**src/rtl/wbuart_init_seq.sv**
```systemverilog
// Boot-time wbuart32 setup sequencer: writes the setup word, then hands the bus to the core.
// Define WBUART_INIT_VERIFY_EN to add a read-back check of the written setup word.
`timescale 1ns/1ps
module wbuart_init_seq #(
    parameter logic [31:0] SETUP_ADDR     = 32'hA000_0020,
    parameter logic [31:0] SETUP_VALUE    = 32'h8000_02B6,
    parameter int unsigned TIMEOUT_CYCLES = 255,
    parameter int unsigned MAX_RETRIES    = 3
) (
    input  logic        clk_i,
    input  logic        rstn_i,
    input  logic        core_cyc_i,
    input  logic        core_stb_i,
    input  logic        core_we_i,
    input  logic [31:0] core_adr_i,
    input  logic [31:0] core_dat_i,
    input  logic [3:0]  core_sel_i,
    output logic        core_stall_o,
    output logic        core_ack_o,
    output logic [31:0] core_dat_o,
    output logic        wb_cyc_o,
    output logic        wb_stb_o,
    output logic        wb_we_o,
    output logic [31:0] wb_adr_o,
    output logic [31:0] wb_dat_o,
    output logic [3:0]  wb_sel_o,
    input  logic        wb_stall_i,
    input  logic        wb_ack_i,
    input  logic [31:0] wb_dat_i,
    output logic        init_done_o,
    output logic        init_err_o
);

    typedef enum logic [2:0] {
        START,
        WR_REQ,
        WR_WAIT,
`ifdef WBUART_INIT_VERIFY_EN
        RD_REQ,
        RD_WAIT,
`endif
        DONE,
        FAIL
    } state_e;

    localparam logic [15:0] TMO_LIMIT = 16'(TIMEOUT_CYCLES);
    localparam logic [7:0]  RETRY_MAX = 8'(MAX_RETRIES);

    state_e      state_q, state_d;
    logic        cyc_q, cyc_d;
    logic        stb_q, stb_d;
    logic        we_q, we_d;
    logic [31:0] adr_q, adr_d;
    logic [31:0] dat_q, dat_d;
    logic [3:0]  sel_q, sel_d;
    logic [15:0] tmo_q, tmo_d;
    logic [15:0] tmo_inc;
    logic [7:0]  retry_q, retry_d;
    logic        done_q, done_d;
    logic        err_q, err_d;
    logic        pass;
    logic        fail;

    always_comb begin
        state_d = state_q;
        cyc_d   = cyc_q;
        stb_d   = stb_q;
        we_d    = we_q;
        adr_d   = adr_q;
        dat_d   = dat_q;
        sel_d   = sel_q;
        tmo_d   = tmo_q;
        retry_d = retry_q;
        done_d  = done_q;
        err_d   = err_q;
        tmo_inc = tmo_q + 16'd1;
        pass    = 1'b0;
        fail    = 1'b0;

        unique case (state_q)
            START: state_d = WR_REQ;
            // First cycle in a request state has cyc low: it is the bus gap.
            WR_REQ: begin
                if (!stb_q) begin
                    cyc_d = 1'b1;
                    stb_d = 1'b1;
                    we_d  = 1'b1;
                    adr_d = SETUP_ADDR;
                    dat_d = SETUP_VALUE;
                    sel_d = 4'hF;
                end else if (!wb_stall_i) begin
                    stb_d   = 1'b0;
                    tmo_d   = '0;
                    state_d = WR_WAIT;
                end
            end
            WR_WAIT: begin
                if (wb_ack_i) begin
                    cyc_d = 1'b0;
`ifdef WBUART_INIT_VERIFY_EN
                    state_d = RD_REQ;
`else
                    pass = 1'b1;
`endif
                end else if (tmo_inc == TMO_LIMIT) begin
                    fail = 1'b1;
                end else begin
                    tmo_d = tmo_inc;
                end
            end
`ifdef WBUART_INIT_VERIFY_EN
            RD_REQ: begin
                if (!stb_q) begin
                    cyc_d = 1'b1;
                    stb_d = 1'b1;
                    we_d  = 1'b0;
                    adr_d = SETUP_ADDR;
                    sel_d = 4'hF;
                end else if (!wb_stall_i) begin
                    stb_d   = 1'b0;
                    tmo_d   = '0;
                    state_d = RD_WAIT;
                end
            end
            RD_WAIT: begin
                if (wb_ack_i) begin
                    cyc_d = 1'b0;
                    if (wb_dat_i == SETUP_VALUE) begin
                        pass = 1'b1;
                    end else begin
                        fail = 1'b1;
                    end
                end else if (tmo_inc == TMO_LIMIT) begin
                    fail = 1'b1;
                end else begin
                    tmo_d = tmo_inc;
                end
            end
`endif
            default: ;
        endcase

        if (pass) begin
            state_d = DONE;
            done_d  = 1'b1;
        end

        // Retry re-enters WR_REQ with cyc low, giving the idle cycle.
        if (fail) begin
            cyc_d = 1'b0;
            stb_d = 1'b0;
            if (retry_q < RETRY_MAX) begin
                retry_d = retry_q + 8'd1;
                state_d = WR_REQ;
            end else begin
                state_d = FAIL;
                done_d  = 1'b1;
                err_d   = 1'b1;
            end
        end
    end

    always_ff @(posedge clk_i) begin
        if (!rstn_i) begin
            state_q <= START;
            cyc_q   <= 1'b0;
            stb_q   <= 1'b0;
            we_q    <= 1'b0;
            adr_q   <= '0;
            dat_q   <= '0;
            sel_q   <= '0;
            tmo_q   <= '0;
            retry_q <= '0;
            done_q  <= 1'b0;
            err_q   <= 1'b0;
        end else begin
            state_q <= state_d;
            cyc_q   <= cyc_d;
            stb_q   <= stb_d;
            we_q    <= we_d;
            adr_q   <= adr_d;
            dat_q   <= dat_d;
            sel_q   <= sel_d;
            tmo_q   <= tmo_d;
            retry_q <= retry_d;
            done_q  <= done_d;
            err_q   <= err_d;
        end
    end

    always_comb begin
        if (done_q) begin
            wb_cyc_o     = core_cyc_i;
            wb_stb_o     = core_stb_i;
            wb_we_o      = core_we_i;
            wb_adr_o     = core_adr_i;
            wb_dat_o     = core_dat_i;
            wb_sel_o     = core_sel_i;
            core_stall_o = wb_stall_i;
            core_ack_o   = wb_ack_i;
            core_dat_o   = wb_dat_i;
        end else begin
            wb_cyc_o     = cyc_q;
            wb_stb_o     = stb_q;
            wb_we_o      = we_q;
            wb_adr_o     = adr_q;
            wb_dat_o     = dat_q;
            wb_sel_o     = sel_q;
            core_stall_o = 1'b1;
            core_ack_o   = 1'b0;
            core_dat_o   = '0;
        end
    end

    assign init_done_o = done_q;
    assign init_err_o  = err_q;

endmodule

```
**config.mk**
```make
export PLATFORM = ihp-sg13g2
export DESIGN_NAME = wbuart_init_seq
export DESIGN_NICKNAME = d
export VERILOG_FILES = /design/src/rtl/wbuart_init_seq.sv
export SDC_FILE = /design/constraint.sdc
export NUM_CORES = 1
export LEC_CHECK = 0
export BUFFER_PORTS_ARGS = -buffer_cell sg13g2_buf_2
export CAP_MARGIN = 20
export CORE_MARGIN = 25
export CORE_UTILIZATION = 46
export CTS_BUF_LIST = sg13g2_buf_16
export DETAILED_ROUTE_END_ITERATION = 16
export PLACE_DENSITY = 0.95
export REMOVE_ABC_BUFFERS = 1
export SYNTH_ARGS = -nofsm -noshare
export SYNTH_HDL_FRONTEND = slang
export SYNTH_SLANG_ARGS = --single-unit
```
**constraint.sdc**
```tcl
create_clock -name clk_i -period 3.6 [get_ports clk_i]
set_clock_uncertainty 0.15 [all_clocks]
set_input_delay 0.72 -clock clk_i [delete_from_list [all_inputs] [get_ports clk_i]]
set_output_delay 0.72 -clock clk_i [all_outputs]
set_load 0.005 [all_outputs]
```
# After elaboration in Yosys (flattened, before gate mapping)
# Cells that the tools add are included.
# op_classes
n_eq_ne	11
reduce_logical	10
n_mux	33
n_addsub	2
shifts	0
magnitude_cmp	1
multipliers	0
div_mod_pow	0
bitwise_logic	3
# op_table
op	count
2-to-1 mux 32 bit	3
2-to-1 mux 16 bit	4
one-hot mux 16 bit (2 select lines)	1
2-to-1 mux 1 bit	17
adder 16 x 1 -> 16 bit (second input constant)	1
equality test 16 x 8 -> 1 bit (second input constant)	1
2-to-1 mux 3 bit	5
!= test 2 bit (second input constant)	6
adder 8 x 1 -> 8 bit (second input constant)	1
less-than comparator 8 x 2 -> 1 bit (second input constant)	1
!= test 4 bit (second input constant)	2
one-hot mux 3 bit (2 select lines)	1
AND reduction 2 bit	3
AND reduction 3 bit	2
AND reduction 5 bit	1
2-to-1 mux 4 bit	1
nonzero test 4 bit	1
equality test 3 x 1 -> 1 bit (second input constant)	1
equality test 3 x 2 -> 1 bit (second input constant)	1
zero test 3 bit	1
NOT 1 bit	3
one-hot mux 1 bit (2 select lines)	1
nonzero test 2 bit	1
OR reduction 2 bit	1
# totals
n_memories	0
latchBits	0
romBits	0
reg_bits	35
out_inout_bits	107
elab_cells	71
ramBits	0

# Logic depth before layout (Yosys ltp)
# Gate-level depths: netlist of the first run.
# logic_depth
depth_word	7
mapped_depth	7
mapped_depth_nobuf	5

# Least setup slack after synthesis of the first run
# No wires, ideal clock.
# synth_timing
path_type	input port to flip-flop
startpoint	input port wb_ack_i
endpoint	register tmo_q[1]
arrival_time_ns	1.432
setup_slack_ns	1.892
path_stages	7
setup_time_ns	0.126
n_path_buf	2
cell_sequence	nor2b_1 > nand2_1 > a21o_1 > buf_1 > buf_1 > o21ai_1 > a21oi_1
# synth_via
elab_chain_cells	2
# synth_lines
element	line_no	text
from (decl)	28	input logic wb_ack_i,
!= test 2 bit (no source line)	n/a	
AND reduction 5 bit (no source line)	n/a	
to (signal assigned)	184	tmo_q <= tmo_d;
to (decl)	56	logic [15:0] tmo_q, tmo_d;
# Every way passes these cells.
# A chain may end at the register's enable or synchronous reset.

# Final worst setup path of the first run
# layout_timing
startpoint	register done_q, in the netlist init_done_o
endpoint	output port wb_adr_o[19]
# layout_via
elab_chain_cells	1
# layout_lines
element	line_no	text
from (decl)	59	logic done_q, done_d;
from (signal assigned)	186	done_q <= done_d;
2-to-1 mux 32 bit	192	if (done_q) begin
to (decl)	24	output logic [31:0] wb_adr_o,
# Every way passes these cells.

==> summary.md, run 1 <==
| Metric | Value |
|---|---|
| CTS sink cnt | `32` |
| Largest net degree at the start of global routing | `9` |
| Cells after Synth | `321` |
| Post-Layout Cell Count | `581` |
| Worst path arrival time | `1.30 ns` |
| HPWL Detailed | `17000 um` |
| Global-route wire length before repair | `26100 um` |
| Setup TNS | `0 ns` |
| Final setup viols | `0` |
| Pins over their slew limit | `0` |
| Clock slew seen by the registers of the worst setup and hold paths | `0.02 ns` |
| Max-fanout violation count | `0` |
| TritonCTS clock tree | `built` |
| Post-DR wirelength/cell | `33.1 um` |
| Post-synthesis compound-gate area fraction | `14.9%` |
| Fillers | `407` |
| DP Area | `0.00648 mm2` |
| Well Taps | `0` |
| Clock Tree Buf Depth | `2` |
| Routability cong. | `0.794` |
| DIE HEIGHT | `147 um` |
| Synth Area per Inst | `13.4 um2` |
| TritonRoute pass-1 iters | `4` |
| Worst Tran Pin Value | `0.342 ns` |
| Hold Startpoint | `retry_q[6]` |
| Starting DRT DRC Count | `271` |
| Vias | `3229` |
| Pwr Total | `1.09 mW` |
| Num rows | `25` |
| RSZ-0062 raised after global routing | `no` |
| Top cell type's share of synthesized area | `36.4%` |
| Post-synth top flop | `dfrbpq_1` |
| Worst Setup Path Type | `reg2out` |
| Mux contribution to synthesized area | `1.31%` |
| Area leader, netlist | `dfrbpq_1` |
| Max-cap viol count | `0` |
| CTS buffer count | `9` |
| Routed Antenna Nets | `0` |
| # IOs | `214` |
| Root buf cell | `buf_16` |
| Final design area excluding fillers | `0.00689 mm2` |
| Hold_buf cts | `0` |
| Drt via density | `5.56` |
| Share of layout cells above drive strength 1 | `39.2%` |
| Post-synth top cells | `and2_1 (97), dfrbpq_1 (32), o21ai_1 (26)` |
| Largest family of logic cells by synthesized area | `simple AND/OR/NAND/NOR gates` |
| F_max | `461 MHz` |
| Layout Nets | `690` |
| Worst skew pair latency | `0.16 ns` |
| # diodes | `0` |
| Core area | `0.00907 mm2` |
| Synth-to-layout area growth | `60.1%` |
| Post-CTS Setup Bufs | `0` |
| Synth unique cells | `28` |
| Final Hold Violating Endpoints | `0` |
| Worst Path Required | `2.73 ns` |
| Tot GR Track Use | `11.6%` |
| Full die area | `0.0215 mm2` |
| Post-synthesis xor/xnor area fraction | `0%` |
| Most frequent cell after synthesis | `and2_1` |
| Synth warn | `1` |
| Mapped Area | `0.00431 mm2` |
| R2R Path Start | `tmo_q[1]` |
| Initial antenna violation count | `0` |
| Startpoint Class | `flop` |
| Post-synthesis simple-gate area fraction | `41.1%` |
| #FFs+latches synth | `32` |
| Period utilisation layout | `60.2%` |
| Pwr dens | `159 mW/mm2` |
| Headroom to the max-slew limit | `86.4%` |
| Hold Path Class | `reg2reg` |
| Vias in the first global route | `2837` |
| Final wirelength | `19300 um` |
| Seq/Total Area, Yosys | `36.4%` |
| Crit path from | `init_done_o` |
| GRT overflow | `0` |
| Worst vdd ir | `0.00188 V` |
| Top cells by area, synth | `dfrbpq_1 (36%), and2_1 (20%), a21o_1 (5.6%)` |
| Dpl cells | `572` |
| Status | `completed` |
| IO buf count | `213` |
| Initial Util | `47.5%` |
| DIE WIDTH | `147 um` |
| Critical path fanouts, max | `8` |
| Drt drc | `0` |
| Crit path time final | `2.17 ns` |
| Worst setup EP type | `output pin` |
| H-tree levels | `3` |
| Leakage | `194 nW` |
| Post-cts sizing count | `0` |
-- registers in the layout, summed over array words and instances, names as in the netlist --
register	cells
tmo_q	16
cyc_q	1
sel_q	1
stb_q	1
init_done_o	1
init_err_o	1
retry_q	8
state_q	3
-- cells in the final DEF, fill, tap and decap left out, drive strengths merged --
cell type	Yosys	final
buf	24	253
and2	97	97
dfrbpq	32	32
tiehi	1	32
o21ai	26	26
nand2	21	21
a21o	19	19
a21oi	18	18
nor2	12	12
inv	11	11
nand4	11	11
nand3	10	10
nor4	8	8
or4	6	6
nor3	6	6
or3	5	5
nand3b	4	4
nor2b	3	3
mux2	3	3
nand2b	2	2
and3	2	2
-- power by group --
| group | total [mW] | internal (mW) | switching [mW] |
|---|---|---|---|
| combinational | 0.115 | 0.0613 | 0.0533 |
| clock | 0.487 | 0.362 | 0.125 |
| sequential | 0.491 | 0.488 | 0.00329 |
| total | 1.09 | 0.911 | 0.182 |
-- worst max-delay path: stages, from the launching register on --
cell and delay [ns]:
dfrbpq_1 0.24, buf_1 0.17, buf_1 0.19, buf_1 0.17, buf_1 0.17, and2_1 0.12
buf_2 0.08
-- final timing paths --
check	endpoint	slack [ns]	depth (start not counted)
max	wb_adr_o[19]	1.43	6
min	retry_q[6]	0.12	1
max reg2reg	retry_q[0]	1.90	5
min reg2reg	retry_q[6]	0.12	1
-- metrics by stage --
stage	hold slack [ns]	setup slack [ns]	utilization, %
2_1_floorplan	0.104	1.12	-
3_3_place_gp	0.115	1.69	71.5
3_5_place_dp	0.118	1.61	71.5
4_1_cts	0.125	1.45	76.0
5_1_grt	0.134	1.34	76.0
6_report	0.123	1.43	76.0
-- cell families after synthesis --
family	count (synthesis)
other	1
multiplexers	3
buffers and inverters	35
flip-flops	32
AND/OR/NAND/NOR	187
AO/OA/AOI/OAI	63
-- layout make-up --
type,instances,area [um2],area share [%]
multi-input cells,253,2470,35.8
repair buffers,244,2160,31.3
flip-flops and latches,32,1570,22.7
clock buffers,9,408,5.92
tie cells,32,232,3.37
inverters,11,59.9,0.869
-- routing by layer --
layer | up-vias | wire [um] | track usage [%]
Metal5 | - | 51 | 0.0992
Metal4 | 4 | 850 | 0.107
Metal3 | 163 | 9930 | 20.2
Metal2 | 1463 | 8420 | 26.6
Metal1 | 1599 | - | -
(Power assumes the default switching activity.)
==> run 2, diff against run 1 <==
Settings changed: ABC_AREA set to 1, CORE_UTILIZATION 46 to 44, PLACE_DENSITY 0.95 to 0.94.
Clock period 3.6 ns to 2.2 ns, I/O delays scaled along.
==> run 2 against run 1 <==
Net effect:
- the flow now finishes with violations (setup timing)
- total power grew 130%
- clock-buffer cell count is the same
- sequential power rose by 89%
- sequential share of layout area fell by 1.7 points
- final cell count grew 26%
- design area up 8.7%
- via count rose by 17%
- non-clock buffer count increased by 23
- critical endpoint is now retry_q[0]
- highest routed layer unchanged
==> summary.md, run 2 <==
| Metric | Value |
|---|---|
| Routability cong. | `0.753` |
| Post-synth top cells | `inv_1 (130), nand2_1 (128), dfrbpq_1 (32)` |
| Initial antenna violation count | `0` |
| F_max | `435 MHz` |
| Routed Antenna Nets | `0` |
| R2R cell count | `15` |
| Worst path arrival time | `2.19 ns` |
| Top cell type's share of synthesized area | `33.6%` |
| Leakage | `223 nW` |
| Most frequent cells in the layout | `buf_2 (218), inv_1 (130), nand2_1 (128)` |
| Most frequent cell after synthesis | `inv_1` |
| Vias | `3785` |
| Final hold slack | `0.113 ns` |
| Post-DR wirelength/cell | `27.2 um` |
| Worst vdd ir | `0.0111 V` |
| Num rows | `26` |
| Max-fanout violation count | `0` |
| Final design area excluding fillers | `0.00749 mm2` |
| Core area | `0.0100 mm2` |
| Synth unique cells | `24` |
| RSZ-0062 raised after global routing | `yes` |
| Starting DRT DRC Count | `360` |
| DP Area | `0.00683 mm2` |
| Worst Setup Path Type | `reg2reg` |
| Mapped Area | `0.00466 mm2` |
| TritonCTS clock tree | `built` |
| Layout Nets | `841` |
| Well Taps | `0` |
| Global-route wire length before repair | `26200 um` |
| Crit path from | `tmo_q[0]` |
| Hold_buf cts | `0` |
| Number of flip-flops in the largest register | `16` |
| H-tree levels | `3` |
| CTS sink cnt | `32` |
| R2R Path Start | `tmo_q[0]` |
| Worst Tran Pin Value | `0.250 ns` |
| Cells after Synth | `443` |
| Area leader, netlist | `dfrbpq_1` |
| Largest net degree at the start of global routing | `9` |
| HPWL Detailed | `16400 um` |
| Pins over their slew limit | `0` |
| Startpoint Class | `flop` |
| Post-synth top flop | `dfrbpq_1` |
| Pwr dens | `339 mW/mm2` |
| Tot GR Track Use | `10.4%` |
| DIE WIDTH | `153 um` |
| IO buf count | `213` |
| # IOs | `214` |
| Clock slew seen by the registers of the worst setup and hold paths | `0.02 ns` |
| Capturing point of the worst reg2reg path | `retry_q[0]` |
| Seq/Total Area, Yosys | `33.6%` |
| Synth Area per Inst | `10.5 um2` |
| Initial Util | `46.4%` |
| Headroom to the max-slew limit | `90.0%` |
| GR Layer Usage Metal2 | `23.1%` |
| Full die area | `0.0234 mm2` |
| Flop2flop setup slack | `-0.1 ns` |
| Final Hold Violating Endpoints | `0` |
| Worst Path Required | `2.09 ns` |
| Hold Path Class | `reg2reg` |
| Max-cap viol count | `0` |
| Synth-to-layout area growth | `60.7%` |
| Final setup viols | `22` |
| Status | `complete, but fails checks` |
| Worst setup EP type | `flop` |
| Share of layout cells above drive strength 1 | `33.7%` |
| Grt peak-use layer | `Metal2` |
| Metal3 Track Usage GR | `18.1%` |
| Worst Slack Setup Final | `-0.0968 ns` |
| Crit path time final | `2.30 ns` |
| Top cells by area, synth | `dfrbpq_1 (34%), nand2_1 (20%), inv_1 (15%)` |
| Fillers | `440` |
| Largest regs | `tmo_q x16, retry_q x8, state_q x3` |
| Drt via density | `5.17` |
| Biggest register | `tmo_q` |
| Critical path fanouts, max | `4` |
| # diodes | `0` |
| GRT overflow | `0` |
| Period utilisation layout | `104%` |
| CTS buffer count | `9` |
| Synth warn | `1` |
| Final wirelength | `19900 um` |
| Root buf cell | `buf_16` |
| Worst skew pair latency | `0.16 ns` |
| Drt drc | `0` |
| CP endpoint | `retry_q[0]` |
| DIE HEIGHT | `153 um` |
| Vias in the first global route | `3291` |
| #FFs+latches synth | `32` |
| Failing checks | `setup timing` |
| Clock Tree Buf Depth | `2` |
| TritonRoute pass-1 iters | `4` |
| Commonest non-fill, non-tap cell in the layout | `buf_2` |
| Metal4 GRT Util | `0.924%` |
[run 2: cell count changes after synthesis, sizes merged, moves of 6 or more]
cell / delta
a21o: -19
nor2: +14
buf: -6
nand2b: +6
inv: +120
and2: -97
nand2: +113
a21oi: +8
nor4: -6
nand3: +6
or4: -6
nand4: -6
[run 2: critical path, stage by stage, from the launching register on]
cell      delay [ns]
dfrbpq_2        0.20
nand2_2         0.08
nor2_2          0.12
nand4_1         0.27
nor2_2          0.11
nand3_1         0.12
nor2_2          0.10
nand3_1         0.14
buf_1           0.11
nor2b_2         0.06
xnor2_1         0.18
buf_2           0.14
nand4_1         0.15
nand2b_2        0.16
nand2_1         0.04
nor2_1          0.04
[run 2: how the worst min path moves through the flow]
stage | startpoint | to | slack, ns | cells past startpoint
floorplan | retry_q[6] | retry_q[6] | 0.1 | 2
global placement | retry_q[4] | retry_q[4] | 0.11 | 2
detailed placement | retry_q[7] | retry_q[7] | 0.11 | 2
CTS | retry_q[7] | retry_q[7] | 0.11 | 2
global route | retry_q[6] | retry_q[6] | 0.12 | 2
finish | retry_q[7] | retry_q[7] | 0.11 | 2
[run 2: layout make-up]
cell class / instances / area [um2] / share of cell area [%]
Timing Repair Buffer: 267 / 2350 / 31.4
Clock buffer: 9 / 408 / 5.45
Inverter: 131 / 719 / 9.59
Sequential cell: 32 / 1570 / 21.0
Tie cell: 32 / 232 / 3.10
Multi-Input combinational cell: 261 / 2210 / 29.5
[run 2: cell families after synthesis]
| logic type | Yosys count | share of synthesized area [%] |
|---|---|---|
| compound gates | 47 | 9.15 |
| xor+xnor | 5 | 1.56 |
| buf+inv | 149 | 19.3 |
| flops | 32 | 33.6 |
| mux | 1 | 0.389 |
| other cells | 1 | 0.156 |
| simple gates | 208 | 35.9 |
[run 2: what timing repair did]
action,CTS,global route
setup endpoints to repair,0,23
setup buffers,0,28
resized for setup,0,13
hold endpoints to repair,0,0
[run 2: per-layer routing]
| layer | vias up | wire length (um) | share of wire (%) |
|---|---|---|---|
| Metal1 | 1859 | - | - |
| Metal2 | 1698 | 8760 | 44 |
| Metal3 | 224 | 9500 | 48 |
| Metal4 | 4 | 1600 | 8.1 |
| Metal5 | - | 18 | 0.091 |
[run 2: through the flow]
step / TNS [ns] / utilization, % / setup slack [ns] / total power, mW / cells
final: -1.09 / 74.6 / -0.0968 / 2.54 / 732
after global routing: -5.79 / 74.6 / -0.285 / 2.65 / 732
after CTS: 0 / 72.1 / 0.0285 / 2.47 / 704
after detailed placement: 0 / 68.0 / 0.0686 / 1.67 / 695
after global placement: 0 / 68.0 / 0.231 / 1.64 / 695
after floorplan: -4.27 / - / -0.285 / 1.26 / 456
[run 2: power by group]
part           internal [mW]  switching [mW]  total [mW]
registers              0.889          0.0412       0.930
logic                  0.346           0.469       0.815
clock network          0.592           0.203       0.795
==> run 3, diff against run 2 <==
Settings changed: RECOVER_POWER set to 50.
==> run 3 against run 2 <==
Net effect:
- the flow still finishes with violations (setup timing)
- first-iteration DRC count rose by 14%
- total power fell by 1.3%
- clock power about the same
==> summary.md, run 3 (synthesis gave the netlist of run 2 again) <==
| Metric | Value |
|---|---|
| Leakage | `218 nW` |
| Metal2 WL | `8720 um` |
| Worst skew pair latency | `0.16 ns` |
| Starting DRT DRC Count | `411` |
| Worst Tran Pin Value | `0.255 ns` |
| Worst vdd ir | `0.0100 V` |
| Drt drc | `0` |
| Startpoint Class | `flop` |
| Pwr dens | `340 mW/mm2` |
| Routed Antenna Nets | `0` |
| # diodes | `0` |
| Vias in the first global route | `3291` |
| Core area | `0.0100 mm2` |
| Critical path fanouts, max | `4` |
| Capturing point of the worst reg2reg path | `retry_q[0]` |
| Share of layout cells above drive strength 1 | `25.7%` |
| Worst path arrival time | `2.18 ns` |
| Routability cong. | `0.753` |
| Vias | `3769` |
| IO buf count | `213` |
| Largest net degree at the start of global routing | `9` |
| Max-cap viol count | `0` |
| F_max | `437 MHz` |
| Pins over their slew limit | `0` |
| CTS sink cnt | `32` |
| Synth-to-layout area growth | `58.4%` |
| Hold EP | `retry_q[7]` |
| Tot GR Track Use | `10.4%` |
| Global-route wire length before repair | `26200 um` |
| Period utilisation layout | `104%` |
| Routed wl Metal3 | `9420 um` |
| Number of flip-flops in the largest register | `16` |
| Setup TNS | `-1.11 ns` |
| GRT overflow | `0` |
| Crit path time final | `2.29 ns` |
| Final setup viols | `22` |
| Hold Path Stages | `2` |
| Drt via density | `5.15` |
| RSZ-0062 raised after global routing | `yes` |
| DIE WIDTH | `153 um` |
| Final Hold Violating Endpoints | `0` |
| Hold Path Class | `reg2reg` |
| Initial Util | `46.4%` |
| Worst Slack Setup Final | `-0.0901 ns` |
| Final wirelength | `19800 um` |
| Initial antenna violation count | `0` |
| HPWL Detailed | `16400 um` |
| Hold Startpoint | `retry_q[7]` |
| TritonRoute pass-1 iters | `4` |
| Crit path from | `tmo_q[0]` |
| Hold_buf cts | `0` |
| DIE HEIGHT | `153 um` |
| Clock slew seen by the registers of the worst setup and hold paths | `0.02 ns` |
| Biggest register | `tmo_q` |
| Failing checks | `setup timing` |
| Clock Tree Buf Depth | `2` |
| Most frequent cells in the layout | `buf_2 (159), inv_1 (130), nand2_1 (128)` |
| Root buf cell | `buf_16` |
| Well Taps | `0` |
| R2R cell count | `15` |
| Flop2flop setup slack | `-0.09 ns` |
| CTS buffer count | `9` |
| Num rows | `26` |
| Worst Setup Path Type | `reg2reg` |
| DP Worst Slack | `0.0686 ns` |
| Worst Path Required | `2.09 ns` |
| H-tree levels | `3` |
| Worst setup EP type | `flop` |
| Largest regs | `tmo_q x16, retry_q x8, state_q x3` |
| Headroom to the max-slew limit | `89.8%` |
| Full die area | `0.0234 mm2` |
| Max-fanout violation count | `0` |
| Commonest non-fill, non-tap cell in the layout | `buf_2` |
| Layout Nets | `841` |
| # IOs | `214` |
| Highest metal used | `Metal5` |
| TritonCTS clock tree | `built` |
| Post-DR wirelength/cell | `27.0 um` |
| Status | `complete, but fails checks` |
| Routed wl Metal4 | `1600 um` |
| R2R Path Start | `tmo_q[0]` |
run 3: changes by cell type in the layout (fill, tap and decap cells not counted):
cell	previous run	this run
buf_1	48	107
buf_2	218	159
run 3: area by class of cell:
class / instances / area (um2)
clock buffer: 9 / 408
fill: 492 / 2660
inverter: 131 / 719
multi-input combinational: 261 / 2210
sequential: 32 / 1570
tie: 32 / 232
timing repair buffer: 267 / 2240
run 3: metal layers:
| layer | vias to the layer above | track usage [%] |
|---|---|---|
| Metal2 | 1675 | 23.1 |
| Metal4 | 4 | 0.924 |
| Metal3 | 232 | 18.1 |
| Metal1 | 1858 | - |
| Metal5 | - | 0 |
run 3: worst max-delay path by stage:
stage	endpoint
6_report	retry_q[0]
5_1_grt	retry_q[0]
4_1_cts	tmo_q[15]
3_5_place_dp	tmo_q[13]
3_3_place_gp	tmo_q[14]
2_1_floorplan	wb_adr_o[29]
run 3: power breakdown:
| part | switching [mW] | internal [mW] |
|---|---|---|
| Clock | 0.200 | 0.592 |
| Sequential | 0.0411 | 0.889 |
| Combinational | 0.466 | 0.319 |
| Total | 0.707 | 1.80 |
run 3: critical path, stage by stage (launching register included):
cell and delay [ns]:
dfrbpq_2 0.20, nand2_2 0.09, nor2_2 0.12, nand4_1 0.27, nor2_2 0.11, nand3_1 0.12
nor2_2 0.10, nand3_1 0.14, buf_1 0.11, nor2b_2 0.06, xnor2_1 0.17, buf_2 0.14
nand4_1 0.15, nand2b_2 0.16, nand2_1 0.04, nor2_1 0.04
run 3: timing repair:
item,4_1_cts,5_1_grt
endpoints found under the hold margin,0,0
setup buffers,0,28
setup endpoints to repair,0,23
gates resized for setup,0,13
run 3: metrics by stage:
step           utilization, %  area [um2]  std cells  total power [mW]  hold WS, ns
6_report                 73.5        7380        732              2.51        0.113
5_1_grt                  73.5        7380        732              2.62        0.122
4_1_cts                  72.1        7240        704              2.47        0.114
3_5_place_dp             68.0        6830        695              1.67        0.108
3_3_place_gp             68.0        6830        695              1.64        0.105
2_1_floorplan               -        4710        456              1.26       0.0951
